Note: the PDK is modified. The flow below ran on IHP SG13G2 with a modified .lib file, in which the cells' delays, pin capacitances and power were randomly rescaled. The results are therefore not those of the original IHP SG13G2. The other PDK files (.lef, .gds, wire RC) are unchanged.

`src/rtl/quick_spi_pkg.sv`:
```
// QuickSPI shared types: controller states and operation encodings.
// Optional build macro QUICK_SPI_LSB_FIRST_EN is consumed by quick_spi_param.
package quick_spi_pkg;

  typedef enum logic [1:0] {
    IDLE,
    SETUP,
    TRANSFER,
    HOLD
  } state_e;

  localparam logic OP_WRITE = 1'b0;
  localparam logic OP_READ  = 1'b1;

endpackage

```
`src/rtl/quick_spi_sclk_gen.sv`:
```
// QuickSPI SCLK generator: half-period divider with leading/trailing strobes.
// Counter and phase sit at zero whenever the generator is disabled.
module quick_spi_sclk_gen #(
  parameter int CLK_DIV = 2
) (
  input  logic clk,
  input  logic reset_n,
  input  logic en,
  input  logic cpol,
  output logic lead,
  output logic trail,
  output logic sclk
);

  localparam int CW = (CLK_DIV > 1) ? $clog2(CLK_DIV) : 1;
  localparam logic [CW-1:0] LAST = CW'(CLK_DIV - 1);

  logic [CW-1:0] cnt_q;
  logic          phase_q;
  logic          half;

  assign half  = en && (cnt_q == LAST);
  assign lead  = half && !phase_q;
  assign trail = half && phase_q;
  assign sclk  = cpol ^ phase_q;

  // divide clk into SCLK half-periods; phase 1 is the non-idle level
  always_ff @(posedge clk) begin
    if (!reset_n || !en) begin
      cnt_q   <= '0;
      phase_q <= 1'b0;
    end else if (half) begin
      cnt_q   <= '0;
      phase_q <= ~phase_q;
    end else begin
      cnt_q <= cnt_q + 1'b1;
    end
  end

endmodule

```
`src/rtl/quick_spi_param.sv`:
```
// QuickSPI parametrised SPI master, per-transaction CPOL/CPHA and read/write.
// Define QUICK_SPI_LSB_FIRST_EN to shift and capture LSB first.
module quick_spi_param
  import quick_spi_pkg::*;
#(
  parameter int DATA_WIDTH = 8,
  parameter int SLAVES     = 2,
  parameter int SLAVE_W    = (SLAVES > 1) ? $clog2(SLAVES) : 1,
  parameter int CLK_DIV    = 2
) (
  input  logic                  clk,
  input  logic                  reset_n,
  input  logic                  start_transaction,
  input  logic [SLAVE_W-1:0]    slave,
  input  logic                  operation,
  input  logic                  cpol,
  input  logic                  cpha,
  input  logic [DATA_WIDTH-1:0] outgoing_data,
  output logic [DATA_WIDTH-1:0] incoming_data,
  output logic                  busy,
  output logic                  end_of_transaction,
  output logic                  mosi,
  input  logic                  miso,
  output logic                  sclk,
  output logic [SLAVES-1:0]     ss_n
);

`ifdef QUICK_SPI_LSB_FIRST_EN
  localparam bit LSB_FIRST = 1'b1;
`else
  localparam bit LSB_FIRST = 1'b0;
`endif

  localparam int CW = (CLK_DIV > 1) ? $clog2(CLK_DIV) : 1;
  localparam int BW = $clog2(DATA_WIDTH);
  localparam logic [CW-1:0] LAST = CW'(CLK_DIV - 1);
  localparam logic [BW-1:0] LAST_BIT = BW'(DATA_WIDTH - 1);

  state_e                state_q, state_d;
  logic [CW-1:0]         cnt_q;
  logic [BW-1:0]         bit_q;
  logic [DATA_WIDTH-1:0] tx_q, rx_q, in_q;
  logic [DATA_WIDTH-1:0] tx_shift, rx_next;
  logic [SLAVES-1:0]     ss_q, sel_n;
  logic                  op_q, cpol_q, cpha_q;
  logic                  mosi_q, busy_q, eot_q, idle_q;
  logic                  accept, phase_done, hold_done;
  logic                  lead, trail, gen_sclk;

  function automatic logic head(input logic [DATA_WIDTH-1:0] v);
    return LSB_FIRST ? v[0] : v[DATA_WIDTH-1];
  endfunction

  assign accept = (state_q == IDLE) && !busy_q && start_transaction
                  && (int'(slave) < SLAVES);
  assign phase_done = (cnt_q == LAST);
  assign hold_done  = (state_q == HOLD) && phase_done;

  assign tx_shift = LSB_FIRST ? (tx_q >> 1) : (tx_q << 1);
  assign rx_next  = LSB_FIRST ? {miso, rx_q[DATA_WIDTH-1:1]}
                              : {rx_q[DATA_WIDTH-2:0], miso};

  quick_spi_sclk_gen #(
    .CLK_DIV(CLK_DIV)
  ) u_sclk (
    .clk    (clk),
    .reset_n(reset_n),
    .en     (state_q == TRANSFER),
    .cpol   (cpol_q),
    .lead   (lead),
    .trail  (trail),
    .sclk   (gen_sclk)
  );

  // decode requested slave index into an active-low select pattern
  always_comb begin
    sel_n = '1;
    for (int i = 0; i < SLAVES; i++) begin
      if (int'(slave) == i) sel_n[i] = 1'b0;
    end
  end

  // next-state logic for the transaction sequencer
  always_comb begin
    state_d = state_q;
    unique case (state_q)
      IDLE:     if (accept) state_d = SETUP;
      SETUP:    if (phase_done) state_d = TRANSFER;
      TRANSFER: if (trail && bit_q == LAST_BIT) state_d = HOLD;
      HOLD:     if (phase_done) state_d = IDLE;
      default:  state_d = IDLE;
    endcase
  end

  // state register
  always_ff @(posedge clk) begin
    if (!reset_n) state_q <= IDLE;
    else          state_q <= state_d;
  end

  // setup/hold cycle counter and transferred-bit counter
  always_ff @(posedge clk) begin
    if (!reset_n || state_d != state_q) cnt_q <= '0;
    else                                cnt_q <= cnt_q + 1'b1;
    if (!reset_n || accept) bit_q <= '0;
    else if (trail)         bit_q <= bit_q + 1'b1;
  end

  // latch request, shift data on SCLK strobes, drive selects and status
  always_ff @(posedge clk) begin
    if (!reset_n) begin
      op_q   <= OP_WRITE;
      cpol_q <= 1'b0;
      cpha_q <= 1'b0;
      tx_q   <= '0;
      rx_q   <= '0;
      in_q   <= '0;
      ss_q   <= '1;
      mosi_q <= 1'b0;
      busy_q <= 1'b0;
      eot_q  <= 1'b0;
      idle_q <= 1'b0;
    end else begin
      eot_q  <= hold_done;
      idle_q <= cpol;
      if (eot_q) busy_q <= 1'b0;
      if (accept) begin
        busy_q <= 1'b1;
        op_q   <= operation;
        cpol_q <= cpol;
        cpha_q <= cpha;
        tx_q   <= outgoing_data;
        ss_q   <= sel_n;
        mosi_q <= (operation == OP_WRITE && !cpha) ? head(outgoing_data)
                                                   : 1'b0;
      end
      if (lead) begin
        if (!cpha_q) begin
          rx_q <= rx_next;
        end else if (op_q == OP_WRITE) begin
          mosi_q <= head(tx_q);
          tx_q   <= tx_shift;
        end
      end
      if (trail) begin
        if (cpha_q) begin
          rx_q <= rx_next;
        end else if (op_q == OP_WRITE) begin
          mosi_q <= head(tx_shift);
          tx_q   <= tx_shift;
        end
      end
      if (hold_done) begin
        ss_q   <= '1;
        mosi_q <= 1'b0;
        if (op_q == OP_READ) in_q <= rx_q;
      end
    end
  end

  assign incoming_data      = in_q;
  assign busy               = busy_q;
  assign end_of_transaction = eot_q;
  assign mosi               = mosi_q;
  assign sclk               = busy_q ? gen_sclk : idle_q;
  assign ss_n               = ss_q;

endmodule
```
`config.mk`:
```
export PLATFORM = ihp-sg13g2
export DESIGN_NAME = quick_spi_param
export DESIGN_NICKNAME = d
export VERILOG_FILES = /design/src/rtl/quick_spi_pkg.sv /design/src/rtl/quick_spi_sclk_gen.sv /design/src/rtl/quick_spi_param.sv
export SDC_FILE = /design/constraint.sdc
export NUM_CORES = 1
export LEC_CHECK = 0
export BUFFER_PORTS_ARGS = -buffer_cell sg13g2_buf_1
export CAP_MARGIN = 20
export CORE_UTILIZATION = 58
export CTS_BUF_LIST = sg13g2_buf_8
export DETAILED_ROUTE_END_ITERATION = 6
export HOLD_SLACK_MARGIN = 0.06
export LIB_FILES = /design/modified/sg13g2_stdcell_typ_1p20V_25C.lib
export MAX_ROUTING_LAYER = Metal4
export PLACE_DENSITY = 0.83
export SYNTH_ARGS = -nofsm -noshare
export SYNTH_HDL_FRONTEND = slang
export SYNTH_SLANG_ARGS = --single-unit
```
`constraint.sdc`:
```
create_clock -name clk -period 1.8 [get_ports clk]
set_input_delay 0.18 -clock clk [delete_from_list [all_inputs] [get_ports clk]]
set_output_delay 0.18 -clock clk [all_outputs]
set_load 0.01 [all_outputs]
```
`ihp-sg13g2_excerpts/config.mk`:
```
# Excerpt of ihp-sg13g2/config.mk
# A value set with ?= is a default, which the design's own settings replace.
export DONT_USE_CELLS += \
sg13g2_lgcp_1 \
sg13g2_sighold \
sg13g2_slgcp_1 \
sg13g2_dfrbp_2
export CORE_MARGIN ?= 17.5
export PLACE_DENSITY ?= 0.65
export MIN_ROUTING_LAYER    ?= Metal2
export MAX_ROUTING_LAYER    ?= Metal5
```
`ihp-sg13g2_excerpts/tech.lef`:
```
# Excerpt of ihp-sg13g2/lef/sg13g2_tech.lef
LAYER Metal2
  TYPE ROUTING ;
  DIRECTION VERTICAL ;
  PITCH 0.48 ;
  WIDTH 0.20 ;
END Metal2
LAYER Metal3
  TYPE ROUTING ;
  DIRECTION HORIZONTAL ;
  PITCH 0.42 ;
  WIDTH 0.20 ;
END Metal3
LAYER Metal4
  TYPE ROUTING ;
  DIRECTION VERTICAL ;
  PITCH 0.48 ;
  WIDTH 0.20 ;
END Metal4
LAYER Metal5
  TYPE ROUTING ;
  DIRECTION HORIZONTAL ;
  PITCH 0.42 ;
  WIDTH 0.20 ;
END Metal5
# Excerpt of ihp-sg13g2/lef/sg13g2_stdcell.lef
SITE CoreSite
  CLASS CORE ;
  SIZE 0.48 BY 3.78 ;
END CoreSite
```
`ihp-sg13g2_excerpts/setRC.tcl`:
```
# Excerpt of ihp-sg13g2/setRC.tcl
# Resistance in kohm and capacitance in pF, per um of wire. Final timing uses extracted values instead.
set_layer_rc -layer Metal2 -resistance 2.53519E-03 -capacitance 1.69121E-04
set_layer_rc -layer Metal3 -resistance 1.54329E-03 -capacitance 1.82832E-04
set_layer_rc -layer Metal4 -resistance 6.31424E-04 -capacitance 1.66454E-04
set_layer_rc -layer Metal5 -resistance 6.84051E-04 -capacitance 8.57431E-05
set_wire_rc -signal -resistance 2.07259E-03 -capacitance 1.73072E-04
set_wire_rc -clock -resistance 2.48603E-03 -capacitance 1.44812E-04
```
`ihp-sg13g2_excerpts/modified/cells.lib`:
```
/* modified .lib: these are not the original PDK's values */
/* Excerpt of the modified library that the flow read. It holds, for a selection of cell families,
   the type with the most total area after synthesis of the first run. It also covers part of the
   worst setup path after layout of the first run. Delay tables are given for some arcs of that
   path, cut to the rows and columns near its slews and loads. Where several tables fit an arc's
   edges, the slowest sets its delay; tables that set no delay on this path are left out. The other
   tables are samples, cut to their first index points. Other cells, attributes and tables are
   omitted. */
/* /design/modified/sg13g2_stdcell_typ_1p20V_25C.lib (modified) */
library (sg13g2_stdcell_typ_1p20V_25C) {
  delay_model : table_lookup;
  capacitive_load_unit (1,pf);
  leakage_power_unit : "1pW";
  time_unit : "1ns";
  voltage_unit : "1V";
  nom_voltage : 1.2;
  power_lut_template (POWER_7x7ds1) {
    variable_1 : input_transition_time;
    variable_2 : total_output_net_capacitance;
  }
  lu_table_template (TIMING_DELAY_7x7ds1) {
    variable_1 : input_net_transition;
    variable_2 : total_output_net_capacitance;
  }
  power_lut_template (passive_POWER_7x1ds1) {
    variable_1 : input_transition_time;
  }
  cell (sg13g2_a21oi_1) {
    area : 9.072;
    cell_leakage_power : 128.214;
    pin (Y) {
      direction : "output";
      function : "!((A1*A2)+B1)";
      timing () {
        related_pin : "B1";
        timing_sense : negative_unate;
        timing_type : combinational;
        when : "(A1 * !A2)";
        cell_fall (TIMING_DELAY_7x7ds1) {
          index_1 ("0.0966, 0.174, 0.3294");
          index_2 ("0.001, 0.0234, 0.039");
          values ( \
            "0.0612274, 0.167527, 0.220012", \
            "0.0773429, 0.215476, 0.277009", \
            "0.0980834, 0.287391, 0.366204" \
          );
        }
      }
      internal_power () {
        related_pin : "B1";
        rise_power (POWER_7x7ds1) {
          index_1 ("0.0186, 0.0966");
          index_2 ("0.001, 0.0234, 0.039");
          values ( \
            "0.00284417, 0.00341164, 0.00335929", \
            "0.00276878, 0.00309601, 0.00315693" \
          );
        }
      }
    }
    pin (A1) {
      direction : "input";
      capacitance : 0.00313448;
    }
    pin (A2) {
      direction : "input";
      capacitance : 0.00317147;
    }
    pin (B1) {
      direction : "input";
      capacitance : 0.00299342;
    }
  }
  cell (sg13g2_and2_1) {
    area : 9.072;
    cell_leakage_power : 239.441;
    pin (X) {
      direction : "output";
      function : "(A*B)";
      timing () {
        related_pin : "A";
        timing_sense : positive_unate;
        timing_type : combinational;
        cell_rise (TIMING_DELAY_7x7ds1) {
          index_1 ("0.0186, 0.0966, 0.174");
          index_2 ("0.001, 0.0234");
          values ( \
            "0.103424, 0.210728", \
            "0.15364, 0.262462", \
            "0.186593, 0.296704" \
          );
        }
      }
    }
    pin (A) {
      direction : "input";
      capacitance : 0.00266969;
    }
    pin (B) {
      direction : "input";
      capacitance : 0.00266293;
    }
  }
  cell (sg13g2_buf_2) {
    area : 9.072;
    pin (X) {
      direction : "output";
      function : "A";
      timing () {
        related_pin : "A";
        timing_sense : positive_unate;
        timing_type : combinational;
        cell_fall (TIMING_DELAY_7x7ds1) {
          index_1 ("0.174, 0.3294, 0.6408");
          index_2 ("0.001, 0.0468, 0.078");
          values ( \
            "0.192679, 0.295592, 0.35184", \
            "0.246186, 0.356664, 0.41282", \
            "0.318587, 0.442901, 0.500608" \
          );
        }
      }
    }
    pin (A) {
      direction : "input";
      capacitance : 0.00366696;
    }
  }
  cell (sg13g2_buf_4) {
    area : 14.5152;
    cell_leakage_power : 387.957;
    pin (X) {
      direction : "output";
      function : "A";
    }
    pin (A) {
      direction : "input";
      capacitance : 0.00518301;
    }
  }
  cell (sg13g2_dfrbpq_1) {
    area : 48.9888;
    cell_leakage_power : 806.615;
    pin (Q) {
      direction : "output";
      function : "IQ";
      timing () {
        related_pin : "CLK";
        timing_sense : non_unate;
        timing_type : rising_edge;
        cell_rise (TIMING_DELAY_7x7ds1) {
          index_1 ("0.0186, 0.0966");
          index_2 ("0.001, 0.0234, 0.039, 0.0648");
          values ( \
            "0.193827, 0.274729, 0.328441, 0.41756", \
            "0.240415, 0.32203, 0.375886, 0.464561" \
          );
        }
      }
    }
    pin (CLK) {
      direction : "input";
      capacitance : 0.0026312;
      internal_power () {
        rise_power (passive_POWER_7x1ds1) {
          index_1 ("0.0186, 0.0966");
          values ( \
            "0.0201052, 0.0194021" \
          );
        }
      }
    }
    pin (D) {
      direction : "input";
      capacitance : 0.00134864;
    }
    pin (RESET_B) {
      direction : "input";
      capacitance : 0.00483233;
    }
    ff (IQ,IQN) {
      clear : "RESET_B'";
      clocked_on : "CLK";
      next_state : "D";
    }
  }
  cell (sg13g2_inv_1) {
    area : 5.4432;
    cell_leakage_power : 107.735;
    pin (Y) {
      direction : "output";
      function : "!(A)";
      timing () {
        related_pin : "A";
        timing_sense : negative_unate;
        timing_type : combinational;
        cell_rise (TIMING_DELAY_7x7ds1) {
          index_1 ("0.0186, 0.0966");
          index_2 ("0.001, 0.0234, 0.039");
          values ( \
            "0.0222099, 0.0916887, 0.138388", \
            "0.0430201, 0.137569, 0.186129" \
          );
        }
      }
    }
    pin (A) {
      direction : "input";
      capacitance : 0.00346961;
    }
  }
  cell (sg13g2_mux2_1) {
    area : 18.144;
    cell_leakage_power : 349.801;
    pin (X) {
      direction : "output";
      function : "(!S*A0)+(S*A1)";
      timing () {
        related_pin : "A0";
        timing_sense : positive_unate;
        timing_type : combinational;
        cell_rise (TIMING_DELAY_7x7ds1) {
          index_1 ("0.0186, 0.0966");
          index_2 ("0.001, 0.0234, 0.039");
          values ( \
            "0.0987584, 0.187037, 0.242526", \
            "0.143152, 0.231846, 0.287456" \
          );
        }
      }
    }
    pin (A0) {
      direction : "input";
      capacitance : 0.00275274;
    }
    pin (A1) {
      direction : "input";
      capacitance : 0.00285576;
    }
    pin (S) {
      direction : "input";
      capacitance : 0.00499981;
    }
  }
  cell (sg13g2_nand2_1) {
    area : 7.2576;
    cell_leakage_power : 131.618;
    pin (Y) {
      direction : "output";
      function : "!(A*B)";
      internal_power () {
        related_pin : "B";
        rise_power (POWER_7x7ds1) {
          index_1 ("0.0186, 0.0966");
          index_2 ("0.001, 0.0234");
          values ( \
            "0.00212915, 0.00229019", \
            "0.00196264, 0.0021416" \
          );
        }
      }
    }
    pin (A) {
      direction : "input";
      capacitance : 0.00288593;
    }
    pin (B) {
      direction : "input";
      capacitance : 0.00297812;
    }
  }
  cell (sg13g2_nand4_1) {
    area : 10.8864;
    pin (Y) {
      direction : "output";
      function : "!(A*B*C*D)";
      timing () {
        related_pin : "C";
        timing_sense : negative_unate;
        timing_type : combinational;
        cell_fall (TIMING_DELAY_7x7ds1) {
          index_1 ("0.174, 0.3294, 0.6408");
          index_2 ("0.001, 0.0234");
          values ( \
            "0.228339, 0.582496", \
            "0.277581, 0.669583", \
            "0.34381, 0.818047" \
          );
        }
      }
    }
    pin (A) {
      direction : "input";
      capacitance : 0.00287103;
    }
    pin (B) {
      direction : "input";
      capacitance : 0.00301034;
    }
    pin (C) {
      direction : "input";
      capacitance : 0.00302907;
    }
    pin (D) {
      direction : "input";
      capacitance : 0.00299934;
    }
  }
  cell (sg13g2_nor2_1) {
    area : 7.2576;
    cell_leakage_power : 92.8743;
    pin (Y) {
      direction : "output";
      function : "!(A+B)";
    }
    pin (A) {
      direction : "input";
      capacitance : 0.00398329;
    }
    pin (B) {
      direction : "input";
      capacitance : 0.00382397;
    }
  }
  cell (sg13g2_nor2b_2) {
    area : 12.7008;
    pin (Y) {
      direction : "output";
      function : "!(A+!B_N)";
      timing () {
        related_pin : "B_N";
        timing_sense : positive_unate;
        timing_type : combinational;
        cell_rise (TIMING_DELAY_7x7ds1) {
          index_1 ("0.0966, 0.174, 0.3294");
          index_2 ("0.001, 0.0468");
          values ( \
            "0.20752, 0.448786", \
            "0.252457, 0.495135", \
            "0.318435, 0.563959" \
          );
        }
      }
    }
    pin (A) {
      direction : "input";
      capacitance : 0.00742986;
    }
    pin (B_N) {
      direction : "input";
      capacitance : 0.00351142;
    }
  }
  cell (sg13g2_o21ai_1) {
    area : 9.072;
    cell_leakage_power : 250.747;
    pin (Y) {
      direction : "output";
      function : "!((A1+A2)*B1)";
      timing () {
        related_pin : "A2";
        timing_sense : negative_unate;
        timing_type : combinational;
        cell_rise (TIMING_DELAY_7x7ds1) {
          index_1 ("0.0966, 0.174");
          index_2 ("0.001, 0.0234");
          values ( \
            "0.113388, 0.32507", \
            "0.140019, 0.369966" \
          );
        }
      }
    }
    pin (A1) {
      direction : "input";
      capacitance : 0.00330412;
    }
    pin (A2) {
      direction : "input";
      capacitance : 0.00327379;
    }
    pin (B1) {
      direction : "input";
      capacitance : 0.00314544;
    }
  }
  cell (sg13g2_or2_1) {
    area : 9.072;
    cell_leakage_power : 119.491;
    pin (X) {
      direction : "output";
      function : "(A+B)";
      timing () {
        related_pin : "A";
        timing_sense : positive_unate;
        timing_type : combinational;
        cell_rise (TIMING_DELAY_7x7ds1) {
          index_1 ("0.0186, 0.0966");
          index_2 ("0.001, 0.0234");
          values ( \
            "0.0732767, 0.159043", \
            "0.12159, 0.208036" \
          );
        }
      }
    }
    pin (A) {
      direction : "input";
      capacitance : 0.00293781;
    }
    pin (B) {
      direction : "input";
      capacitance : 0.00273357;
    }
  }
  cell (sg13g2_tiehi) {
    area : 7.2576;
    cell_leakage_power : 114.39;
    pin (L_HI) {
      direction : "output";
      function : "1";
    }
  }
  cell (sg13g2_xor2_1) {
    area : 14.5152;
    cell_leakage_power : 175.576;
    pin (X) {
      direction : "output";
      function : "(A^B)";
      timing () {
        related_pin : "A";
        timing_sense : non_unate;
        timing_type : combinational;
        cell_rise (TIMING_DELAY_7x7ds1) {
          index_1 ("0.0186, 0.0966");
          index_2 ("0.001, 0.0234, 0.039");
          values ( \
            "0.107469, 0.348921, 0.51429", \
            "0.159831, 0.409494, 0.575401" \
          );
        }
      }
    }
    pin (A) {
      direction : "input";
      capacitance : 0.00723904;
    }
    pin (B) {
      direction : "input";
      capacitance : 0.00647087;
    }
  }
}
```
# results with the modified .lib
; ---- Word-level counts from Yosys, hierarchy flattened
; Index checks and enable logic that the tools add are counted.
[totals]
elab_cells = 78
register_bits = 41
inputBits = 16
out_inout_bits = 14
[classes]
n_reduce_logical = 21
mux = 29
add_sub_neg = 3
n_eq_ne = 5
n_bitwise = 4
[ops]
columns = operator, n
row1 = 8-bit two-way mux, 11
row2 = 1-bit two-way mux, 13
row3 = 1-bit logical AND, 8
row4 = 2-bit two-way mux, 4
row5 = 2-bit one-hot mux with 4 select lines, 1
row6 = 1-bit zero test, 5
row7 = 2-bit == test (second input constant), 2
row8 = 2-bit OR reduction, 2
row9 = 3-bit by 1-bit adder with 3-bit output (second input constant), 1
row10 = 3-bit == test (second input constant), 1
row11 = 1-bit logical OR, 3
row12 = 1-bit NOT, 3
row13 = 1-bit adder (second input constant), 2
row14 = 2-bit by 1-bit == test with 1-bit output (second input constant), 1
row15 = 2-bit zero test, 1
row16 = 2-bit != test, 1
row17 = 2-bit AND reduction, 1
row18 = 2-bit nonzero test, 1
row19 = 1-bit XOR, 1

; ---- Longest topological paths before layout
; Gate-level depths: netlist of the first run.
[depth]
depth_word = 10
mapped_depth = 5
ltp_nobuf = 4

; ---- Modules after synthesis
; A second synthesis of the first run with hierarchy kept.
[hier_totals]
hier_cells = 181
area_unflattened_um2 = 3627.0
[by_module_without_submodules]
columns = module, cells_per_inst, seq_area_each_um2, area_per_inst_um2, instances
row1 = quick_spi_param, 170, 1910.6, 3443.7, 1
row2 = quick_spi_sclk_gen, 11, 98.0, 183.3, 1

; ---- Worst setup path before layout of the first run
; OpenSTA, ideal clock, no wires.
[synth_path]
path_kind = register -> register
startpoint = register u_sclk.phase_q
endpoint = register tx_q[7]
n_path_buf = 1
t_arrival_ns = 1.407
period_less_slack_ns = 1.592
path_slack_ns = 0.208
required_time_ns = 1.615
setup_ns = 0.185
stages_incl_launch_ff = 6
cell_sequence = dfrbpq_1 > xor2_1 > and4_1 > buf_2 > a21oi_2 > a221oi_1
[synth_between]
elab_chain_len = 6
word_cells_on_any_way = 7
cone_classes = mux (4) / reduce/logical (3)
[synth_rtl]
columns = item, line
row1 = start: declaration, quick_spi_sclk_gen.sv:19  ; logic phase_q;
row2 = start signal: assignment, quick_spi_sclk_gen.sv:34  ; phase_q <= ~phase_q;
row3 = 1-bit zero test, quick_spi_sclk_gen.sv:23  ; assign lead = half && !phase_q;
row4 = 1-bit logical AND, quick_spi_sclk_gen.sv:23
row5 = 8-bit two-way mux, quick_spi_param.sv:137  ; if (lead) begin
row6 = 8-bit two-way mux, quick_spi_param.sv:148  ; end else if (op_q == OP_WRITE) begin
row7 = 8-bit two-way mux, quick_spi_param.sv:146  ; if (cpha_q) begin
row8 = 8-bit two-way mux *, quick_spi_param.sv:145  ; if (trail) begin
row9 = end signal: assignment, quick_spi_param.sv:132  ; tx_q <= outgoing_data;
row10 = end signal: assignment, quick_spi_param.sv:142  ; tx_q <= tx_shift;
row11 = end signal: assignment, quick_spi_param.sv:150  ; tx_q <= tx_shift;
row12 = end: declaration, quick_spi_param.sv:42  ; logic [DATA_WIDTH-1:0] tx_q, rx_q, in_q;
; Every way passes the cells marked *; elsewhere a longest branch is shown, timed or not.
; A chain may end at the register's enable or synchronous reset.

; ---- Worst setup path after layout of the first run
[layout_path]
startpoint = register state_q[1]
endpoint = register tx_q[2]
[layout_between]
elab_chain_len = 10
word_cells_on_any_way = 14
cone_classes = eq/ne (1) / mux (7) / reduce/logical (6)
[layout_rtl]
columns = item, line
row1 = start: declaration, quick_spi_param.sv:39  ; state_e state_q, state_d;
row2 = start signal: assignment, quick_spi_param.sv:98  ; else state_q <= state_d;
row3 = 2-bit zero test, quick_spi_param.sv:54  ; assign accept = (state_q == IDLE) && !busy_q && start_transaction
row4 = 1-bit logical AND (2 in series), quick_spi_param.sv:54
row5 = 8-bit two-way mux, quick_spi_param.sv:127  ; if (accept) begin
row6 = 8-bit two-way mux, quick_spi_param.sv:140  ; end else if (op_q == OP_WRITE) begin
row7 = 8-bit two-way mux, quick_spi_param.sv:138  ; if (!cpha_q) begin
row8 = 8-bit two-way mux, quick_spi_param.sv:137
row9 = 8-bit two-way mux, quick_spi_param.sv:148
row10 = 8-bit two-way mux, quick_spi_param.sv:146
row11 = 8-bit two-way mux *, quick_spi_param.sv:145
; Marks and branches as above.

; ---- Cells and area after synthesis of the first run, for the excerpt's cell types
[synth_cell_usage]
columns = cell_type, n, total_area_um2
row1 = dfrbpq_1, 41, 2008.5
row2 = a21oi_1, 27, 244.9
row3 = nand2_1, 29, 210.5
row4 = o21ai_1, 17, 154.2
row5 = mux2_1, 8, 145.2
row6 = and2_1, 13, 117.9
row7 = nor2_1, 12, 87.1
row8 = buf_4, 4, 58.1
row9 = xor2_1, 4, 58.1
row10 = buf_2, 3, 27.2
row11 = inv_1, 4, 21.8
row12 = nor2b_2, 1, 12.7
row13 = nand4_1, 1, 10.9
row14 = or2_1, 1, 9.1
row15 = tiehi, 1, 7.3
row16 = other types (12), 25, 288.5
row17 = all cells, 191, 3461.9

; ---- Slew, load and delay along the final worst setup path of the first run
; Extracted parasitics: loads include the wires, and delays are computed at the effective capacitance, not at the whole load.
[layout_launch]
path_kind = register -> register
launch_clock_arrival_ns = 0.3275
[layout_arcs]
columns = cell_type, pins, edge_in_out, wire_delay_in_ns, input_transition_ns, load_cap_pF, cell_delay_ns, t_out_ns
row1 = dfrbpq_1, CLK to Q, rise to rise, 0.0000, 0.0504, 0.0345, 0.3320, 0.6595
row2 = nor2b_2, B_N to Y, rise to rise, 0.0004, 0.1799, 0.0232, 0.3725, 1.0324
row3 = nand4_1, C to Y, rise to fall, 0.0003, 0.2221, 0.0044, 0.2983, 1.3310
row4 = buf_2, A to X, fall to fall, 0.0000, 0.1996, 0.0397, 0.2893, 1.6203
row5 = o21ai_1, A2 to Y, fall to rise, 0.0006, 0.1220, 0.0056, 0.1670, 1.7879
row6 = a21oi_1, B1 to Y, rise to fall, 0.0000, 0.1322, 0.0030, 0.0792, 1.8672
[layout_path_end]
t_arrival_ns = 1.8672
required_time_ns = 1.9753
path_slack_ns = 0.1081

# results with the modified .lib
==> out/metrics.yaml, run 1 <==
status:
  status: "completed"
drt:
  routed_wl_um: 5730
  drtIter0Drc: 59
  wl_metal2_um: 3240
  drc: 0
  wl_per_cell_um: 19.8
  routed-wl-metal4_um: 157
  vias: 1526
  first_pass_iters: 4
  via_per_inst: 5.26
  wl_metal3_um: 2330
  ant_nets: 0
setup_path:
  reg2reg_depth: 5
  worstPathRequired_ns: 1.98
  cp-start-kind: "register"
  critPathMaxFanout: 8
  cp.arrival_ns: 1.87
  critPathKind: "reg -> reg"
  endpoint_kind: "register"
timing:
  fin_crit_sh_pct: 94.0
  setup_violations: 0
  timing.final.crit_period_ns: 1.69
  relSlewSlack_pct: 87.2
  max_freq_mhz: 591
  hold_violations: 0
  drv_fanout: 0
  worst_pin_slew_ns: 0.320
  rsz0062_at_grt: "yes"
  finClkSkew_ns: 0.00693
  final_max_slew_viol_count: 0
  hold_ws_ns: 0.0967
logic_synthesis:
  yosysUniqueCellTypes: 27
  synth-seq-cells: 41
  synth_cells: 191
  yosys_warnings: 1
  synth-seq-area-share_pct: 58.0
  syn_area_um2: 3460
  synth_ff_type: "dfrbpq_1"
  avgSynthCellArea_um2: 18.1
worst_hold_path:
  holdPathStages: 2
  hp-class: "in -> reg"
clock_tree:
  clk_pin_slew_ns: 0.05
  clk_latency_ns: 0.33
  cts_root_buffer: "buf_8"
  cts_buffers: 9
  htreeDepth: 3
  clock-sinks: 41
  cts_tree: "built"
  cts.path.max_buffers: 2
floorplanning:
  fp-row-count: 20
  die_w_um: 112
  start_util_pct: 59.6
  nWellTaps: 0
  die_area_um2: 12600
  core_um2: 5810
  die_y_um: 112
  num_io_pins: 30
global_route:
  grt_pass1_vias: 1591
  overflow: 0
  grt_pass1_wl_um: 9270
  grtUsageTotal_pct: 9.40
  antenna_found_initial: 0
  grt_max_degree: 9
run:
  cap_viol_max_count: 0
layout:
  areaGrowthSynthToFinish_pct: 24.6
  drive_gt1_share_pct: 7.93
  utilization_pct: 74.3
  fin_area_um2: 4310
  finalNetCount: 301
  n_antenna_cell: 0
  nFillCells: 272
placed_design:
  place_area_um2: 4000
  dp_hpwl_um: 4310
  port_buffers: 29
  finalWeightedCongestion: 0.577
power_and_ir_drop:
  peakVddDrop_mv: 5.37
  power.leakage_uw: 0.197
  pwr_density_cell_nw_per_um2: 786
[worst max-delay path: stages (launching register included)]
cell and delay (ns):
dfrbpq_1 0.33, nor2b_2 0.37, nand4_1 0.30, buf_2 0.29, o21ai_1 0.17, a21oi_1 0.08
[sequential cells by signal (all words and copies together), names as in the netlist, 2 cells and up]
| signal | cells |
|---|---|
| incoming_data | 8 |
| state_q | 2 |
| rx_q | 8 |
| ss_n | 2 |
| tx_q | 8 |
| bit_q | 3 |
[synth_stat cells, types with 4 or more instances]
cell type	count	share of area (%)
dfrbpq_1	41	58
nand2_1	29	6.1
a21oi_1	27	7.1
o21ai_1	17	4.5
and2_1	13	3.4
nor2_1	12	2.5
mux2_1	8	4.2
nand3_1	5	1.3
buf_4	4	1.7
inv_1	4	0.63
xor2_1	4	1.7
[layout by cell type, fill, tap and decap left out]
cell type,Yosys,final
a21oi_2,1,1
and4_1,3,3
buf_1,2,46
tiehi,1,41
nand2b_1,2,2
dfrbpq_1,41,41
buf_4,4,2
nor3_1,1,1
and2_2,0,1
nand3b_1,2,2
buf_2,3,4
buf_8,0,9
o21ai_1,17,17
xnor2_1,3,3
and2_1,13,12
inv_1,4,11
nand3_1,5,5
a221oi_1,3,3
nor2_2,1,2
or2_1,1,1
nor2_1,12,11
a21oi_1,27,27
nand4_1,1,1
xor2_1,4,4
mux2_1,8,8
nand2_2,1,2
nand2_1,29,28
nor2b_2,1,2
[kinds of logic (layout without fill, tap and decap cells)]
logic type	Yosys count	count (layout)	synth area share, %
AND/OR/NAND/NOR	73	73	17.9
buffers and inverters	13	72	3.51
other	1	41	0.210
flip-flops	41	41	58.0
multiplexers	8	8	4.19
XOR/XNOR	7	7	2.94
AO/OA/AOI/OAI	48	48	13.2
[final timing paths]
kind / from / to / slack [ns]
min reg2reg: rx_q[7]$_SDFF_PN0_ / rx_q[7]$_SDFF_PN0_ / 0.42
max reg2reg: state_q[1]$_SDFF_PN0_ / tx_q[2]$_SDFF_PN0_ / 0.11
max: state_q[1]$_SDFF_PN0_ / tx_q[2]$_SDFF_PN0_ / 0.11
min: cpol / idle_q$_SDFF_PN0_ / 0.1
[through the flow]
step / power, uW / instances / setup slack (ns) / TNS (ns)
5_1_grt: 3450 / 290 / -0.00860 / -0.0111
2_1_floorplan: 2440 / 231 / 0.208 / 0
6_report: 3390 / 290 / 0.108 / 0
3_3_place_gp: 2490 / 269 / 0.0287 / 0
4_1_cts: 3380 / 286 / 0.0365 / 0
3_5_place_dp: 2490 / 269 / 0.0226 / 0
[routing by layer]
layer   vias to the layer above  share of wire [%]  global-route usage (%)
Metal1                      834                  -                       -
Metal2                      667                 57                    18.3
Metal3                       25                 41                    9.74
Metal4                        0                2.7                       0
Metal5                        -                  0                       -
[cell type report]
class | count | area (um2) | area share, %
clock inverter | 7 | 38.1 | 0.883
clock buffer | 9 | 212 | 4.92
tie | 41 | 298 | 6.90
timing repair buffer | 52 | 399 | 9.25
sequential | 41 | 2010 | 46.6
multi-input combinational | 136 | 1340 | 31.0
inverter | 4 | 21.8 | 0.505
[what timing repair did]
item,in CTS,in global routing
hold buffers,0,0
setup buffers,1,4
resized for setup,0,6
pin swaps,1,3
setup endpoints to repair,3,24
[report_power, final]
group / switching [uW] / internal [uW]
Clock: 268 / 649
Combinational: 77.4 / 73.1
Sequential: 19.4 / 2300
No activity file was read; power rests on OpenSTA's default activity.
==> run 2: changes to the inputs <==
- clock period: 1.8 -> 1.85 ns (I/O delays scaled with it)
# results with the modified .lib
==> run 2 against run 1 <==
Non-clock buffer count shrank 5. Register-to-register slack is essentially flat. Sequential power shrank 3%.
==> out/metrics.yaml, run 2 (synthesis gave the netlist of run 1 again) <==
drt:
  top_layer: "Metal4"
  drtIter0Drc: 97
  vias: 1525
  wl_metal2_um: 3430
  wl_per_cell_um: 20.5
  routed-wl-metal4_um: 181
  first_pass_iters: 4
  routed_wl_um: 5840
  ant_nets: 0
  wl_metal3_um: 2220
  via_per_inst: 5.35
  drc: 0
layout:
  fin_area_um2: 4270
  layout_common_cells: "buf_1, tiehi, dfrbpq_1"
  areaGrowthSynthToFinish_pct: 23.3
  finalNetCount: 296
  drive_gt1_share_pct: 7.37
  layout_commonest_cell: "buf_1"
  instances_no_fill: 285
  n_antenna_cell: 0
timing:
  hold_violations: 0
  fin_crit_sh_pct: 94.4
  final_max_slew_viol_count: 0
  max_freq_mhz: 573
  worst_pin_slew_ns: 0.381
  relSlewSlack_pct: 84.8
  setup_violations: 0
  drv_fanout: 0
  finClkSkew_ns: 0.00528
  timing.final.crit_period_ns: 1.75
setup_path:
  critical_path.top_delay_family: "simple AND/OR/NAND/NOR gates"
  critPathMaxFanout: 7
  cp.arrival_ns: 1.83
  cp_slowest_cell: "dfrbpq_1"
  critPathMaxStageDelay_ns: 0.33
  critPathKind: "reg -> reg"
  endpoint_kind: "register"
  worstPathRequired_ns: 1.93
  cp-start-kind: "register"
  critPathBufInv: 1
  cp_cell_sequence: "nor2b_1 > nand2_2 > buf_4 > nand2_1 > nor3_1"
global_route:
  grt_pass1_vias: 1525
  overflow: 0
  antenna_found_initial: 0
  grt_pass1_wl_um: 9480
  grtUsageTotal_pct: 9.68
  grt_max_degree: 9
clock_tree:
  clock-sinks: 41
  htreeDepth: 3
  cts.path.max_buffers: 2
  clk_latency_ns: 0.33
  cts_tree: "built"
  cts_root_buffer: "buf_8"
  cts_hold_buf: 0
  clk_pin_slew_ns: 0.05
  cts_buffers: 9
worst_hold_path:
  hp-class: "in -> reg"
power_and_ir_drop:
  internal_power_uw: 2940
  power.share.combinational_pct: 4.3
  seq_power_share_pct: 68.8
  power.leakage_uw: 0.200
  peakVddDrop_mv: 5.77
  p_sw_uw: 345
  pwr_density_cell_nw_per_um2: 770
  pwr-share-clk_pct: 26.8
  p_sw_share_pct: 10.5
placed_design:
  finalWeightedCongestion: 0.577
  place_area_um2: 3990
  dp_hpwl_um: 4520
  port_buffers: 29
  placed_cells: 267
floorplanning:
  num_io_pins: 30
  die_area_um2: 12600
  core_um2: 5810
  nWellTaps: 0
  die_y_um: 112
  fp-row-count: 20
  start_util_pct: 59.6
  die_w_um: 112
run:
  cap_viol_max_count: 0
status:
  status: "completed"
run 2: timing repair:
item | 4_1_cts | 5_1_grt
endpoints found under the setup margin | 0 | 22
setup buffers | 0 | 2
resized for setup | 0 | 5
run 2: power by group through the flow:
stage | sequential, uW | combinational (uW) | clock [uW]
finish | 2260 | 143 | 881
CTS | 2260 | 134 | 897
global route | 2260 | 159 | 936
floorplan | 2290 | 86.8 | 0
global placement | 2290 | 130 | 0
detailed placement | 2290 | 133 | 0
run 2: worst paths after layout:
path / from / to / slack (ns) / depth (start not counted)
worst max-delay path: state_q[0]$_SDFF_PN0_ / cnt_q$_SDFF_PP0_ / 0.10 / 5
worst min-delay path: cpol / idle_q$_SDFF_PN0_ / 0.11 / 2
worst max register to register: state_q[0]$_SDFF_PN0_ / cnt_q$_SDFF_PP0_ / 0.10 / 5
worst min register to register: rx_q[7]$_SDFF_PN0_ / rx_q[7]$_SDFF_PN0_ / 0.42 / 2
run 2: through the flow:
step	utilization (%)	hold slack, ns	TNS, ns	setup WS (ns)	total power (uW)
after floorplan	-	0.304	0	0.258	2380
after global placement	68.7	0.404	0	0.0985	2420
after detailed placement	68.7	0.404	0	0.0656	2430
after CTS	73.0	0.101	0	0.0285	3290
after global routing	73.5	0.108	-0.000981	-0.000981	3360
final	73.5	0.113	0	0.104	3290
run 2: final cells by class:
type	count	area, um2
Sequential cell	41	2010
Fill cell	276	1540
Multi-Input combinational cell	136	1330
Timing Repair Buffer	47	361
Tie cell	41	298
Clock buffer	9	212
Clock inverter	7	38.1
Inverter	4	21.8
run 2: per-layer routing:
metal | global-route usage, % | vias to the layer above
Metal1 | - | 824
Metal2 | 19.7 | 664
Metal3 | 9.33 | 37
Metal4 | 0.154 | 0
Metal5 | - | -
==> run 3: changes to the inputs <==
- CELL_PAD_IN_SITES_DETAIL_PLACEMENT: default -> 1
- CELL_PAD_IN_SITES_GLOBAL_PLACEMENT: default -> 2
- CORE_UTILIZATION: 58 -> 39
- PLACE_DENSITY: 0.83 -> default
- PLACE_DENSITY_LB_ADDON: default -> 0.1
# results with the modified .lib
==> run 3 against run 2 <==
Clock power grew 2%. Combinational power is 3% higher. Global-route usage down 1.9 points. Cell count is 1.8% higher. Critical path type unchanged. Sequential share of layout area down 0.46 points. Flip-flop and latch count unchanged. Die area is 32% higher. First-iteration DRC count decreased by 19%. Hold slack got worse by 0.015 ns.
==> out/metrics.yaml, run 3 (synthesis gave the netlist of run 1 again) <==
clock_tree:
  cts.path.max_buffers: 2
  cts_root_buffer: "buf_8"
  clock-sinks: 41
  cts_tree: "built"
  clk_latency_ns: 0.33
  cts_hold_buf: 0
  clk_pin_slew_ns: 0.05
  htreeDepth: 3
  cts_buffers: 9
timing:
  relSlewSlack_pct: 85.5
  finClkSkew_ns: 0.00373
  drv_fanout: 0
  timing.final.crit_period_ns: 1.83
  max_freq_mhz: 545
  setup_violations: 0
  worst_pin_slew_ns: 0.364
  final_max_slew_viol_count: 0
  fin_setup_tns_ns: 0
  hold_ws_ns: 0.0986
  setup_slack_ns: 0.0156
  fin_crit_sh_pct: 99.2
  hold_violations: 0
drt:
  first_pass_iters: 4
  wl_metal2_um: 3430
  ant_nets: 0
  routed-wl-metal4_um: 44
  wl_metal3_um: 2830
  routed_wl_um: 6310
  vias: 1497
  drtIter0Drc: 79
  via_per_inst: 5.16
  top_layer: "Metal4"
  drc: 0
  wl_per_cell_um: 21.8
placed_design:
  finalWeightedCongestion: 0.600
  post-place-ws_ns: 0.0291
  place_area_um2: 4040
  dp_hpwl_um: 4820
  port_buffers: 29
setup_path:
  reg2reg_depth: 6
  worstPathRequired_ns: 2.02
  critPathBufInv: 2
  critPathKind: "reg -> reg"
  critPathMaxFanout: 8
  path_depth: 6
  cp_cell_sequence: "buf_1 > nor2b_2 > nand4_1 > buf_2 > o21ai_1 > a21oi_1"
  rrSetupSlack_ns: 0.02
  r2r-end: "tx_q[6]$_SDFF_PN0_"
  cp-start-kind: "register"
  cp_slowest_cell: "nand4_1"
  rr_startpoint: "state_q[0]$_SDFF_PN0_"
  crit_end: "tx_q[6]$_SDFF_PN0_"
  cp.arrival_ns: 2.01
  critical_path.top_delay_family: "simple AND/OR/NAND/NOR gates"
  endpoint_kind: "register"
  cp-startpoint: "state_q[0]$_SDFF_PN0_"
  critPathMaxStageDelay_ns: 0.36
power_and_ir_drop:
  power.leakage_uw: 0.465
  pwr_density_cell_nw_per_um2: 766
  peakVddDrop_mv: 5.25
global_route:
  grt_pass1_vias: 1683
  grt_pass1_wl_um: 10000
  grtUsageTotal_pct: 7.77
  grt_max_degree: 9
  antenna_found_initial: 0
  overflow: 0
floorplanning:
  die_y_um: 129
  num_io_pins: 30
  nWellTaps: 0
  die_w_um: 129
  start_util_pct: 40.8
  die_area_um2: 16700
  fp-row-count: 24
  core_um2: 8490
layout:
  nFillCells: 600
  finalNetCount: 301
  utilization_pct: 50.8
  n_antenna_cell: 0
  drive_gt1_share_pct: 6.90
  fin_area_um2: 4310
  areaGrowthSynthToFinish_pct: 24.5
  layout_commonest_cell: "buf_1"
  layout_common_cells: "buf_1, tiehi, dfrbpq_1"
worst_hold_path:
  hp-class: "in -> reg"
run:
  cap_viol_max_count: 0
status:
  status: "completed"
-- run 3: routing by layer --
metal	global-route usage [%]	up-vias
Metal1	-	842
Metal2	13.8	646
Metal3	9.10	9
Metal4	0	0
Metal5	-	-
-- run 3: timing repair --
item,CTS,global route
setup buffers,1,1
pin swaps,1,2
setup endpoints to repair,3,23
gates cloned,0,0
resized for setup,0,4
-- run 3: worst min-delay path by stage --
| stage | to | slack, ns | start | cells after the start |
|---|---|---|---|---|
| 6_report | idle_q$_SDFF_PN0_ | 0.1 | cpol | 2 |
| 5_1_grt | idle_q$_SDFF_PN0_ | 0.08 | cpol | 2 |
| 4_1_cts | idle_q$_SDFF_PN0_ | 0.09 | cpol | 2 |
| 3_5_place_dp | rx_q[7]$_SDFF_PN0_ | 0.40 | rx_q[7]$_SDFF_PN0_ | 2 |
| 3_3_place_gp | rx_q[7]$_SDFF_PN0_ | 0.40 | rx_q[7]$_SDFF_PN0_ | 2 |
| 2_1_floorplan | tx_q[1]$_SDFF_PN0_ | 0.30 | reset_n | 2 |
-- run 3: where the power goes --
part	switching, uW	total, uW	internal [uW]
registers	16.6	2260	2240
logic	78.1	147	69.1
clock network	263	895	632
-- run 3: final cells by class --
type                            count  area [um2]  share of cell area, %
Sequential cell                    41        2010                   46.6
Multi-Input combinational cell    136        1330                   30.9
Timing Repair Buffer               52         399                   9.26
Tie cell                           41         298                   6.90
Clock buffer                        9         212                   4.92
Clock inverter                      7        38.1                  0.884
Inverter                            4        21.8                  0.505
-- run 3: metrics by stage --
step           cells  total power [uW]
5_1_grt          290              3370
6_report         290              3300
3_3_place_gp     272              2430
4_1_cts          289              3310
2_1_floorplan    231              2380
3_5_place_dp     272              2440
